## src/rtl/pipe_pkg.sv

```systemverilog
// Shared defaults and state encoding for the pipe_seq fetch/writeback sequencer.
package pipe_pkg;

    localparam int unsigned IMW_DEF   = 4;
    localparam int unsigned DEPTH_DEF = 4;

    typedef enum logic [1:0] {
        ST_IDLE  = 2'd0,
        ST_RUN   = 2'd1,
        ST_DRAIN = 2'd2
    } state_t;

endpackage

```

## src/rtl/pipe_valid_sr.sv

```systemverilog
// Per-stage valid tracking: one bit per in-flight instruction, shifting towards writeback.
module pipe_valid_sr
    import pipe_pkg::*;
#(
    parameter int unsigned DEPTH = DEPTH_DEF
) (
    input  logic             clk,
    input  logic             reset,
    input  logic             shift_en,
    input  logic             din,
    output logic [DEPTH-1:0] vld,
    output logic             empty
);

    always_ff @(posedge clk) begin
        if (reset) begin
            vld <= '0;
        end else if (shift_en) begin
            vld <= {vld[DEPTH-2:0], din};
        end
    end

    // Nothing behind the writeback stage: the next shift leaves the register clear.
    assign empty = (vld[DEPTH-2:0] == '0);

endmodule

```

## src/rtl/pipe_seq.sv

```systemverilog
// Fetch/writeback sequencer with IDLE/RUN/DRAIN control.
// Optional single-step fetch gating is enabled by defining PIPE_SEQ_STEP_EN.
module pipe_seq
    import pipe_pkg::*;
#(
    parameter int unsigned IMW   = IMW_DEF,
    parameter int unsigned DEPTH = DEPTH_DEF
) (
    input  logic           clk,
    input  logic           reset,
    input  logic           start,
    input  logic [IMW-1:0] last_pc,
    input  logic           stall,
    input  logic           halt_req,
`ifdef PIPE_SEQ_STEP_EN
    input  logic           step_mode,
    input  logic           step,
`endif
    output logic [IMW-1:0] pc_out,
    output logic           im_cs,
    output logic           rf_we_e,
    output logic           busy,
    output logic           done
);

    state_t           state_q, state_n;
    logic [IMW-1:0]   pc_q, pc_n;
    logic             cs_q, cs_n;
    logic             busy_n, done_n;
    logic             fetch_gate;
    logic             issue;
    logic             last_issue;
    logic [DEPTH-1:0] vld;
    logic             vld_empty;
    logic             unused_vld;

`ifdef PIPE_SEQ_STEP_EN
    assign fetch_gate = ~step_mode | step;
`else
    assign fetch_gate = 1'b1;
`endif

    assign im_cs      = cs_q & fetch_gate;
    assign issue      = im_cs & ~stall;
    // Saturating at all-ones also ends the run, so the PC can never wrap.
    assign last_issue = (pc_q == last_pc) | (pc_q == '1) | halt_req;
    assign rf_we_e    = vld[DEPTH-1] & ~stall;
    assign unused_vld = ^vld[DEPTH-2:0];

    pipe_valid_sr #(
        .DEPTH(DEPTH)
    ) u_valid_sr (
        .clk     (clk),
        .reset   (reset),
        .shift_en(~stall),
        .din     (issue),
        .vld     (vld),
        .empty   (vld_empty)
    );

    always_ff @(posedge clk) begin
        if (reset) begin
            state_q <= ST_IDLE;
            pc_q    <= '0;
            cs_q    <= 1'b0;
            busy    <= 1'b0;
            done    <= 1'b0;
        end else begin
            state_q <= state_n;
            pc_q    <= pc_n;
            cs_q    <= cs_n;
            busy    <= busy_n;
            done    <= done_n;
        end
    end

    always_comb begin
        state_n = state_q;
        pc_n    = pc_q;
        cs_n    = cs_q;
        done_n  = 1'b0;
        case (state_q)
            ST_IDLE: begin
                if (start) begin
                    state_n = ST_RUN;
                    pc_n    = '0;
                    cs_n    = 1'b1;
                end
            end
            ST_RUN: begin
                if (issue) begin
                    if (last_issue) begin
                        state_n = ST_DRAIN;
                        cs_n    = 1'b0;
                    end else begin
                        pc_n = pc_q + IMW'(1);
                    end
                end
            end
            ST_DRAIN: begin
                if (!stall && vld_empty) begin
                    state_n = ST_IDLE;
                    done_n  = 1'b1;
                end
            end
            default: begin
                state_n = ST_IDLE;
                cs_n    = 1'b0;
            end
        endcase
        busy_n = (state_n != ST_IDLE);
    end

    assign pc_out = pc_q;

endmodule

```

## config.mk

```make
export PLATFORM = ihp-sg13g2
export DESIGN_NAME = pipe_seq
export DESIGN_NICKNAME = d
export VERILOG_FILES = /design/src/rtl/pipe_pkg.sv /design/src/rtl/pipe_valid_sr.sv /design/src/rtl/pipe_seq.sv
export SDC_FILE = /design/constraint.sdc
export NUM_CORES = 1
export LEC_CHECK = 0
export ABC_AREA = 1
export BUFFER_PORTS_ARGS = -buffer_cell sg13g2_buf_2
export CAP_MARGIN = 25
export CORE_AREA = 17 17 80 83
export CTS_CLUSTER_DIAMETER = 150
export CTS_CLUSTER_SIZE = 7
export DETAILED_ROUTE_END_ITERATION = 16
export DIE_AREA = 0 0 97 100
export PLACE_DENSITY = 0.54
export SYNTH_ARGS = -nofsm -noshare
export SYNTH_HDL_FRONTEND = slang
export SYNTH_SLANG_ARGS = --single-unit
export TNS_END_PERCENT = 20
```

## constraint.sdc

```tcl
create_clock -name clk -period 1.3 [get_ports clk]
set_input_delay 0.13 -clock clk [delete_from_list [all_inputs] [get_ports clk]]
set_output_delay 0.13 -clock clk [all_outputs]
set_load 0.02 [all_outputs]
```

==> summary.txt, run 1 <==
Clock network
  • Clock Sinks: 13
  • Root Buffer: buf_2
  • CTS tree: done
  • # H-tree levels: 1
  • Skew-Pair Late Insertion Delay: 170 ps
  • Inserted Clock Buffers: 3
  • CTS clk-pin slew, worst paths: 80 ps
  • Post-CTS Resized: 0
  • Post-CTS setup repair buffer count: 0
  • Clock tree buffer depth: 2
  • Hold_buf cts: 0

Setup path
  • Crit path capture type: flip-flop
  • Crit-path most repeated cell: nand2_2
  • Flop2flop setup slack: 310 ps
  • CP max stage cell: dfrbpq_1
  • CP Cell Sequence: xor2_1 > nor2_1 > nand2_2 > nand2_2 > nand2_2 > nand2_2 > nand2_1 > a21oi_1
  • Crit path required time: 1360 ps
  • Startpoint type of the worst setup path: flip-flop
  • Critical path arrival: 1040 ps
  • Worst path max stage delay: 240 ps
  • CP max FO: 5
  • Cell depth of the worst flop-to-flop path: 8
  • CP Class: reg2reg
  • Critical Path Start: pc_out[2]
  • Launch point of the worst reg-to-reg path: pc_out[2]
  • RR Endpoint: pc_out[2]

Timing
  • Worst-margin pin slew: 131 ps
  • Normalized max-slew margin: 0.948
  • Max-fanout violation count: 0
  • Fmax: 1010 MHz
  • Hold WS: 137 ps
  • # setup viols final: 0
  • Final hold vios: 0
  • Fin Clk Skew: 8.50 ps
  • RSZ-0062 raised after global routing: no
  • Setup TNS: 0 ps
  • Tcrit/Tclk final: 0.759
  • Pins over their slew limit: 0
  • Final Critical Period: 987 ps

Yosys
  • Top cell type's share of synthesized area: 0.480
  • Synth top area cells: dfrbpq_1 48%, a21oi_1 6.8%, nand2_2 5.7%
  • Number of synthesis warnings: 1
  • Synthesized cell area: 1330 µm²
  • Synth Area per Inst: 14.6 µm²
  • Sequential fraction of the synthesis area: 0.480
  • Synth cell types: 20
  • Area leader, netlist: dfrbpq_1
  • Mapped Cells: 91
  • Number of synthesized register bits: 13

Outcome
  • Status: finished clean

Place
  • Port Buffers: 16
  • RD Place Congestion: 0.463
  • Final HPWL DP: 1840 µm
  • Post-Place Cell Area: 1560 µm²

Pwr
  • PD cells: 498 nW/µm²
  • Peak VDD IR: 2890 µV
  • PnR Total Power: 0.794 mW
  • Pleak: 138 nW

Final layout
  • Commonest non-fill, non-tap cell in the layout: buf_2
  • Share of cells above drive strength 1: 0.293
  • Diode count: 0
  • Most frequent cells in the layout: 19 x buf_2, 14 x inv_1, 13 x dfrbpq_1, 13 x tiehi
  • Final Cell Area: 1590 µm²
  • Nets: 133
  • Synth-to-layout area growth: 19.9%

Global route
  • Vias in the first global route: 635
  • Largest net degree at the start of global routing: 9
  • Initial antenna violation count: 0
  • Global Route Usage Sum: 0.0366
  • Grt ovf: 0
  • First-pass GRT wire length: 3780 µm

Detailed routing
  • DR pass1 iterations: 4
  • Routed WL per cell: 18.1 µm
  • WL Metal4: 39 µm
  • Post-DRT Antenna Nets: 0
  • Metal2 Wirelength: 1240 µm
  • Detailed Route Iter0 Violations: 57
  • Via count: 614
  • DR WL Metal3: 948 µm
  • DRC Markers: 0
  • Via density: 4.99
  • Routed WL: 2220 µm

Floorplan
  • FP Rows: 16
  • Die X: 97 µm
  • Height of the chip: 100 µm
  • N_taps: 0
  • Initial Util: 0.352
  • Die ar.: 9700 µm²
  • IO Pins: 17
  • Core area: 3770 µm²

Min path
  • HP Start: reset
  • Hold path endpoint: pc_out[1]
  • Worst hold path type: in2reg
  • Hold Path Depth: 2

Job
  • Max Cap Violations: 0
==> cells by family (layout without fill, tap and decap cells) <==
kind of cell    after synthesis  count (layout)  share of synthesized area
flops                        13              13                      0.480
other cells                   1              13                    0.00546
buf+inv                      16              36                     0.0724
compound gates               15              15                      0.111
xor+xnor                      4               4                     0.0437
simple gates                 42              42                      0.288
==> per-stage QoR <==
step / instances / utilization / worst slack [ps]
after global placement: 119 / 0.413 / 360
after global routing: 123 / 0.422 / 191
after floorplan: 103 / - / 400
after CTS: 123 / 0.422 / 317
after detailed placement: 119 / 0.413 / 349
final: 123 / 0.422 / 313
==> routing by layer <==
layer   vias to the layer above  part of all wire  global-route usage
Metal1                      351                 -                   -
Metal2                      253              0.56              0.0986
Metal3                       10              0.43              0.0543
Metal4                        0             0.018                   0
Metal5                        -                 0                   0
==> worst max-delay path by stage <==
stage / end / slack (ps)
6_report: pc_out[2] / 310
5_1_grt: pc_out[2] / 190
4_1_cts: pc_out[2] / 320
3_5_place_dp: pc_out[2] / 350
3_3_place_gp: pc_out[1] / 360
2_1_floorplan: pc_out[1] / 400
==> area by class of cell <==
class | count | area [µm²]
fillers | 252 | 2180
flip-flops and latches | 13 | 637
multi-input cells | 61 | 588
repair buffers | 16 | 145
inverters | 16 | 96.2
tie cells | 13 | 94.3
clock buffers | 3 | 27.2
clock inverters | 1 | 5.44
==> report_power, final <==
group	switching, mW	internal, mW	total, mW
Combinational	0.0622	0.0354	0.0976
Sequential	0.00837	0.558	0.566
Clock	0.0812	0.0488	0.130
Total	0.152	0.642	0.794
==> state kept, by name, summed over array words and instances (netlist names) <==
register,cells
state_q,2
pc_out,4
u_valid_sr.vld,4
done,1
cs_q,1
busy,1
==> critical path, delay by kind of cell (launching register included) <==
family	cells	cell delay, ps
xor gates and xnor gates	1	120
and+or+nand+nor	6	450
AOI/OAI and AO/OA	1	70
DFF	1	240
==> Yosys cell counts <==
master and number:
a21oi_1 10, a21oi_2 2, dfrbpq_1 13, inv_1 13, inv_2 2, inv_4 1
nand2_1 10, nand2_2 7, nand3_1 5, nand4_1 2, nor2_1 8, nor2_2 3
nor2b_1 2, nor2b_2 1, nor3_1 2, nor3_2 1, nor4_1 1, o21ai_1 3
tiehi 1, xor2_1 4
(Power assumes the default switching activity.)
==> run 2, diff against run 1 <==
==> constraint.sdc (replaced) <==
create_clock -name clk -period 1 [get_ports clk]
set_input_delay 0.1 -clock clk [delete_from_list [all_inputs] [get_ports clk]]
set_output_delay 0.1 -clock clk [all_outputs]
set_load 0.02 [all_outputs]
==> run 2 against run 1 <==
Net effect: critical path depth stayed put; worst setup slack worse by 240 ps; power is 32% higher; via count is 2.3% higher; hold slack worse by 35 ps; critical path type unchanged.
==> summary.txt, run 2 (synthesis results as in run 1) <==
Outcome
  • Status: finished clean (unchanged)

Min path
  • HP Start: reset (unchanged)
  • Hold path endpoint: u_valid_sr.vld[0] (was pc_out[1])
  • Hold Path Depth: 2 (unchanged)
  • Worst hold path type: in2reg (unchanged)

Final layout
  • Fin util: 0.431 (was 0.422)
  • Multi-input logic area: 591 µm² (was 588 µm²)
  • Register area: 646 µm² (was 637 µm²)
  • Commonest non-fill, non-tap cell in the layout: buf_2 (unchanged)
  • Share of cells above drive strength 1: 0.333 (was 0.293)
  • Diode count: 0 (unchanged)
  • Fill count: 249 (was 252)
  • Most frequent cells in the layout: 19 x buf_2, 14 x inv_1, 13 x tiehi (was 19 x buf_2, 14 x inv_1, 13 x dfrbpq_1, 13 x tiehi)
  • Final Cell Area: 1630 µm² (was 1590 µm²)
  • Synth-to-layout area growth: 22.5% (was 19.9%)
  • Nets: 136 (was 133)

Global route
  • First-pass GRT wire length: 3750 µm (was 3780 µm)
  • Vias in the first global route: 641 (was 635)
  • Grt ovf: 0 (unchanged)
  • Largest net degree at the start of global routing: 9 (unchanged)
  • Global Route Usage Sum: 0.0374 (was 0.0366)
  • Initial antenna violation count: 0 (unchanged)

Timing
  • Tcrit/Tclk final: 0.928 (was 0.759)
  • RSZ-0062 raised after global routing: yes (was no)
  • # setup viols final: 0 (unchanged)
  • Fmax: 1080 MHz (was 1010 MHz)
  • Max-fanout violation count: 0 (unchanged)
  • Final Critical Period: 928 ps (was 987 ps)
  • Final hold vios: 0 (unchanged)
  • Pins over their slew limit: 0 (unchanged)
  • Worst-margin pin slew: 130 ps (was 131 ps)
  • Setup TNS: 0 ps (unchanged)
  • Fin Clk Skew: 0.232 ps (was 8.50 ps)
  • Normalized max-slew margin: 0.948 (about the same)

Detailed routing
  • DRC Markers: 0 (unchanged)
  • Detailed Route Iter0 Violations: 41 (was 57)
  • Via density: 4.98 (was 4.99)
  • Post-DRT Antenna Nets: 0 (unchanged)
  • DR pass1 iterations: 4 (unchanged)
  • Routed WL: 2300 µm (was 2220 µm)
  • DR WL Metal3: 1010 µm (was 948 µm)
  • Via count: 628 (was 614)
  • Metal2 Wirelength: 1260 µm (was 1240 µm)
  • Routed WL per cell: 18.3 µm (was 18.1 µm)
  • WL Metal4: 33 µm (was 39 µm)

Floorplan
  • FP Rows: 16 (unchanged)
  • Height of the chip: 100 µm (unchanged)
  • Die X: 97 µm (unchanged)
  • Die ar.: 9700 µm² (unchanged)
  • IO Pins: 17 (unchanged)
  • Core area: 3770 µm² (unchanged)
  • N_taps: 0 (unchanged)
  • Initial Util: 0.352 (unchanged)

Pwr
  • Switching Power: 0.209 mW (was 0.152 mW)
  • Switch share: 0.200 (was 0.191)
  • Power Internal: 0.837 mW (was 0.642 mW)
  • PnR Total Power: 1.05 mW (was 0.794 mW)
  • Comb power frac: 0.125 (was 0.123)
  • Pleak: 136 nW (was 138 nW)
  • Flop pwr share: 0.704 (was 0.713)
  • Clk pwr share: 0.171 (was 0.164)
  • PD cells: 643 nW/µm² (was 498 nW/µm²)
  • Peak VDD IR: 5850 µV (was 2890 µV)

Setup path
  • WP buf/inv: 0 (unchanged)
  • RR Endpoint: pc_out[1] (was pc_out[2])
  • Critical path's top delay family: simple AND/OR/NAND/NOR gates (unchanged)
  • CP max FO: 5 (unchanged)
  • Startpoint type of the worst setup path: flip-flop (unchanged)
  • Crit-path most repeated cell: nand2_2 (unchanged)
  • Cell depth of the worst flop-to-flop path: 8 (unchanged)
  • Flop2flop setup slack: 70 ps (was 310 ps)
  • Worst path max stage delay: 230 ps (was 240 ps)
  • CP max stage cell: dfrbpq_2 (was dfrbpq_1)
  • CP Class: reg2reg (unchanged)
  • Critical path arrival: 990 ps (was 1040 ps)
  • CP Cell Sequence: xor2_1 > nor2_1 > nand2_2 > nand2_2 > nand2_2 > nand2_2 > nand2_1 > a21oi_1 (unchanged)
  • Crit path required time: 1060 ps (was 1360 ps)
  • Crit path capture type: flip-flop (unchanged)
  • Launch point of the worst reg-to-reg path: pc_out[1] (was pc_out[2])

Clock network
  • Skew-Pair Late Insertion Delay: 180 ps (was 170 ps)
  • Clock tree buffer depth: 2 (unchanged)
  • Root Buffer: buf_2 (unchanged)
  • # H-tree levels: 1 (unchanged)
  • Hold_buf cts: 0 (unchanged)
  • CTS clk-pin slew, worst paths: 80 ps (about the same)
  • CTS tree: done (unchanged)
  • Clock Sinks: 13 (unchanged)
  • Inserted Clock Buffers: 3 (unchanged)

Job
  • Max Cap Violations: 0 (unchanged)

Place
  • Post-Place Cell Area: 1570 µm² (was 1560 µm²)
  • RD Place Congestion: 0.463 (about the same)
  • Port Buffers: 16 (unchanged)
  • Final HPWL DP: 1900 µm (was 1840 µm)
==> run 2: cell types whose count changed in the layout (fill, tap and decap cells not counted) <==
cell / previous run / this run
buf_1: 0 / 3
nor2_2: 3 / 4
dfrbpq_2: 0 / 5
dfrbpq_1: 13 / 8
nor2_1: 8 / 7
==> run 2: power groups by stage <==
| stage | clock network (mW) | logic, mW | registers (mW) |
|---|---|---|---|
| 6_report | 0.179 | 0.130 | 0.737 |
| 5_1_grt | 0.207 | 0.148 | 0.736 |
| 4_1_cts | 0.189 | 0.130 | 0.734 |
| 3_5_place_dp | 0 | 0.129 | 0.751 |
| 3_3_place_gp | 0 | 0.128 | 0.751 |
| 2_1_floorplan | 0 | 0.0791 | 0.756 |
==> run 2: repair_timing <==
item	4_1_cts	5_1_grt
endpoints found under the setup margin	0	7
resized for setup	0	6
setup buffers	0	1
==> run 2: metrics by stage <==
step	hold WS, ps	worst slack (ps)	instances
global placement	302	69.3	121
floorplan	153	100	103
global route	99.0	-5.47	126
finish	103	72.3	126
CTS	101	16.4	125
detailed placement	300	47.7	121
==> run 2: worst max-delay path by stage <==
stage                   start   endpoint  slack (ps)  cells past startpoint
finish              pc_out[1]  pc_out[1]          70                      8
CTS                 pc_out[2]  pc_out[1]          20                      8
global placement    pc_out[2]  pc_out[1]          70                      8
detailed placement  pc_out[2]  pc_out[1]          50                      8
floorplan           pc_out[0]  pc_out[1]         100                      8
global route        pc_out[2]       cs_q          -5                      7
==> run 2: layout make-up <==
type,instances,share of cell area
sequential,13,0.397
timing repair buffer,19,0.103
inverter,16,0.0591
multi-input combinational,61,0.363
clock inverter,1,0.00334
tie,13,0.0580
clock buffer,3,0.0167
==> run 2: worst register-to-register path, stage delays in order (launching register included) <==
cell,delay [ps]
dfrbpq_2,230
xor2_1,110
nor2_1,80
nand2_2,80
nand2_2,40
nand2_2,90
nand2_2,70
nand2_1,50
a21oi_1,60
==> run 2: routing by layer <==
| metal | vias up | part of all wire | GRT usage |
|---|---|---|---|
| Metal1 | 354 | - | - |
| Metal2 | 264 | 0.55 | 0.0991 |
| Metal3 | 10 | 0.44 | 0.0570 |
| Metal4 | 0 | 0.014 | 0 |
| Metal5 | - | 0 | 0 |
==> run 3, diff against run 2 <==
--- a/config.mk
+++ b/config.mk
@@ -9,12 +9,14 @@
 export BUFFER_PORTS_ARGS = -buffer_cell sg13g2_buf_2
 export CAP_MARGIN = 25
 export CORE_AREA = 17 17 80 83
+export CTS_BUF_LIST = sg13g2_buf_16
 export CTS_CLUSTER_DIAMETER = 150
 export CTS_CLUSTER_SIZE = 7
 export DETAILED_ROUTE_END_ITERATION = 16
 export DIE_AREA = 0 0 97 100
-export PLACE_DENSITY = 0.54
+export PLACE_DENSITY = 0.58
 export SYNTH_ARGS = -nofsm -noshare
 export SYNTH_HDL_FRONTEND = slang
+export SYNTH_HIERARCHICAL = 1
 export SYNTH_SLANG_ARGS = --single-unit
 export TNS_END_PERCENT = 20
==> run 3 against run 2 <==
Net effect: clock skew barely moved; wire length rose by 7.7%; count of clock-buffer cells in the layout did not move; synthesized cell count rose by 16%; via count rose by 13%; cell count rose by 14%; sequential power rose by 2%; sequential share of layout area fell by 6.1 points; critical path depth fell by 1; fmax fell by 0.92%.
==> summary.txt, run 3 <==
Outcome
  • Status: finished clean (unchanged)

Detailed routing
  • Routed WL: 2480 µm (was 2300 µm)
  • DRC Markers: 0 (unchanged)
  • Max Used Layer: Metal4 (unchanged)
  • Detailed Route Iter0 Violations: 31 (was 41)
  • DR pass1 iterations: 4 (unchanged)
  • Metal2 Wirelength: 1390 µm (was 1260 µm)
  • Via count: 711 (was 628)
  • Routed WL per cell: 17.2 µm (was 18.3 µm)
  • Post-DRT Antenna Nets: 0 (unchanged)
  • Via density: 4.94 (was 4.98)
  • WL Metal4: 29 µm (was 33 µm)
  • DR WL Metal3: 1060 µm (was 1010 µm)

Clock network
  • Inserted Clock Buffers: 3 (unchanged)
  • Clock tree buffer depth: 2 (unchanged)
  • CTS tree: done (unchanged)
  • Skew-Pair Late Insertion Delay: 120 ps (was 180 ps)
  • CTS clk-pin slew, worst paths: 20 ps (was 80 ps)
  • Clock Sinks: 13 (unchanged)
  • Root Buffer: buf_16 (was buf_2)
  • # H-tree levels: 1 (unchanged)
  • Hold_buf cts: 0 (unchanged)

Floorplan
  • Die X: 97 µm (unchanged)
  • Die ar.: 9700 µm² (unchanged)
  • N_taps: 0 (unchanged)
  • IO Pins: 17 (unchanged)
  • FP Rows: 16 (unchanged)
  • Initial Util: 0.394 (was 0.352)
  • Core area: 3770 µm² (unchanged)
  • Height of the chip: 100 µm (unchanged)

Pwr
  • PD cells: 784 nW/µm² (was 643 nW/µm²)
  • Pleak: 123 nW (was 136 nW)
  • Peak VDD IR: 7050 µV (was 5850 µV)

Global route
  • Global Route Usage Sum: 0.0405 (was 0.0374)
  • Grt ovf: 0 (unchanged)
  • Largest net degree at the start of global routing: 8 (was 9)
  • Initial antenna violation count: 0 (unchanged)
  • Vias in the first global route: 717 (was 641)
  • First-pass GRT wire length: 4220 µm (was 3750 µm)

Place
  • RD Place Congestion: 0.451 (was 0.463)
  • Final HPWL DP: 1960 µm (was 1900 µm)
  • Dpl cells: 135 (was 121)
  • Port Buffers: 16 (unchanged)

Setup path
  • Crit-path most repeated cell: nor2_2 (was nand2_2)
  • Crit path capture type: flip-flop (unchanged)
  • CP Class: reg2reg (unchanged)
  • Critical path's top delay family: simple AND/OR/NAND/NOR gates (unchanged)
  • CP max stage cell: dfrbpq_2 (unchanged)
  • Critical path arrival: 930 ps (was 990 ps)
  • CP max FO: 5 (unchanged)
  • WP buf/inv: 1 (was 0)
  • Startpoint type of the worst setup path: flip-flop (unchanged)
  • Worst path max stage delay: 210 ps (was 230 ps)
  • Crit path required time: 990 ps (was 1060 ps)
  • CP Cell Sequence: nor2_2 > nand2_2 > o21ai_1 > nor2_2 > buf_1 > nand3_1 > a21oi_1 (was xor2_1 > nor2_1 > nand2_2 > nand2_2 > nand2_2 > nand2_2 > nand2_1 > a21oi_1)

Yosys
  • Synth Area per Inst: 14.0 µm² (was 14.6 µm²)
  • Top cell type's share of synthesized area: 0.428 (was 0.480)
  • Synth top area cells: dfrbpq_1 43%, nand2_2 9.5%, nand2_1 7.8% (was dfrbpq_1 48%, a21oi_1 6.8%, nand2_2 5.7%)
  • Number of synthesis warnings: 4 (was 1)
  • Sequential fraction of the synthesis area: 0.428 (was 0.480)
  • Number of synthesized register bits: 13 (unchanged)
  • Area leader, netlist: dfrbpq_1 (unchanged)
  • Synth Flop Type: dfrbpq_1 (unchanged)
  • Synthesized cell area: 1490 µm² (was 1330 µm²)
  • Top cells by count, synth: 16 x nand2_1, 13 x dfrbpq_1, 13 x inv_1, 13 x nand2_2, 7 x nor2_1 (was 13 x dfrbpq_1, 13 x inv_1, 10 x a21oi_1, 10 x nand2_1, 8 x nor2_1)
  • Synth cell types: 21 (was 20)
  • Most numerous cell in the Yosys netlist: nand2_1
  • Mapped Cells: 106 (was 91)

Job
  • Max Cap Violations: 0 (unchanged)

Final layout
  • Fill count: 238 (was 249)
  • Synth-to-layout area growth: 29.1% (was 22.5%)
  • Nets: 154 (was 136)
  • Diode count: 0 (unchanged)
  • Share of cells above drive strength 1: 0.417 (was 0.333)
  • Non-filler cells, final: 144 (was 126)
  • Most frequent cells in the layout: 16 x nand2_1, 16 x buf_2, 14 x inv_1 (was 19 x buf_2, 14 x inv_1, 13 x tiehi)

Timing
  • # setup viols final: 0 (unchanged)
  • Tcrit/Tclk final: 0.936 (was 0.928)
  • Max-fanout violation count: 0 (unchanged)
  • Fmax: 1070 MHz (was 1080 MHz)
  • Normalized max-slew margin: 0.925 (was 0.948)
  • Hold WS: 169 ps (was 103 ps)
  • Final hold vios: 0 (unchanged)
  • RSZ-0062 raised after global routing: yes (unchanged)
  • Pins over their slew limit: 0 (unchanged)
  • Worst-margin pin slew: 189 ps (was 130 ps)
  • Setup TNS: 0 ps (unchanged)
  • Fin Clk Skew: 0.327 ps (was 0.232 ps)
  • Final Critical Period: 936 ps (was 928 ps)

Min path
  • Worst hold path type: in2reg (unchanged)
-- run 3: layout make-up --
class | instances | area, µm² | share of cell area
sequential | 13 | 646 | 0.336
clock buffer | 3 | 136 | 0.0708
inverter | 21 | 147 | 0.0765
clock inverter | 1 | 5.44 | 0.00283
multi-input combinational | 70 | 697 | 0.363
timing repair buffer | 23 | 196 | 0.102
tie | 13 | 94.3 | 0.0491
-- run 3: final timing paths --
| check | start | end | slack, ps | cells past startpoint |
|---|---|---|---|---|
| max | state_q[1] | pc_out[3] | 60 | 7 |
| min | reset | pc_out[2] | 170 | 2 |
| max reg2reg | state_q[1] | pc_out[3] | 60 | 7 |
| min reg2reg | cs_q | cs_q | 330 | 2 |
-- run 3: cell families after synthesis --
family,Yosys count,synth area share
AND/OR/NAND/NOR,59,0.371
other,2,0.00976
XOR/XNOR,4,0.0390
flip-flops,13,0.428
AO/OA/AOI/OAI,7,0.0537
buffers and inverters,21,0.0988
-- run 3: what timing repair did --
item,4_1_cts,5_1_grt
gates resized for setup,0,7
setup endpoints to repair,0,6
setup buffers,0,5
-- run 3: metal layers --
layer / GRT usage / vias up
Metal2: 0.108 / 306
Metal3: 0.0608 / 12
Metal5: 0 / -
Metal4: 0 / 0
Metal1: - / 393
-- run 3: stage by stage --
step                      worst slack [ps]  total power [mW]   util  area (µm²)
final                                 63.7              1.51  0.509        1920
after global placement                69.9             0.905  0.458        1730
after detailed placement              45.3             0.906  0.458        1730
after CTS                             19.4              1.51  0.495        1870
after global routing                 -4.01              1.56  0.509        1920
after floorplan                       91.0             0.862      -        1570
-- run 3: power breakdown --
| group | internal (mW) | total, mW | switching, mW |
|---|---|---|---|
| sequential | 0.738 | 0.750 | 0.0117 |
| combinational | 0.0686 | 0.166 | 0.0977 |
| clock | 0.440 | 0.590 | 0.151 |
| total | 1.25 | 1.51 | 0.260 |
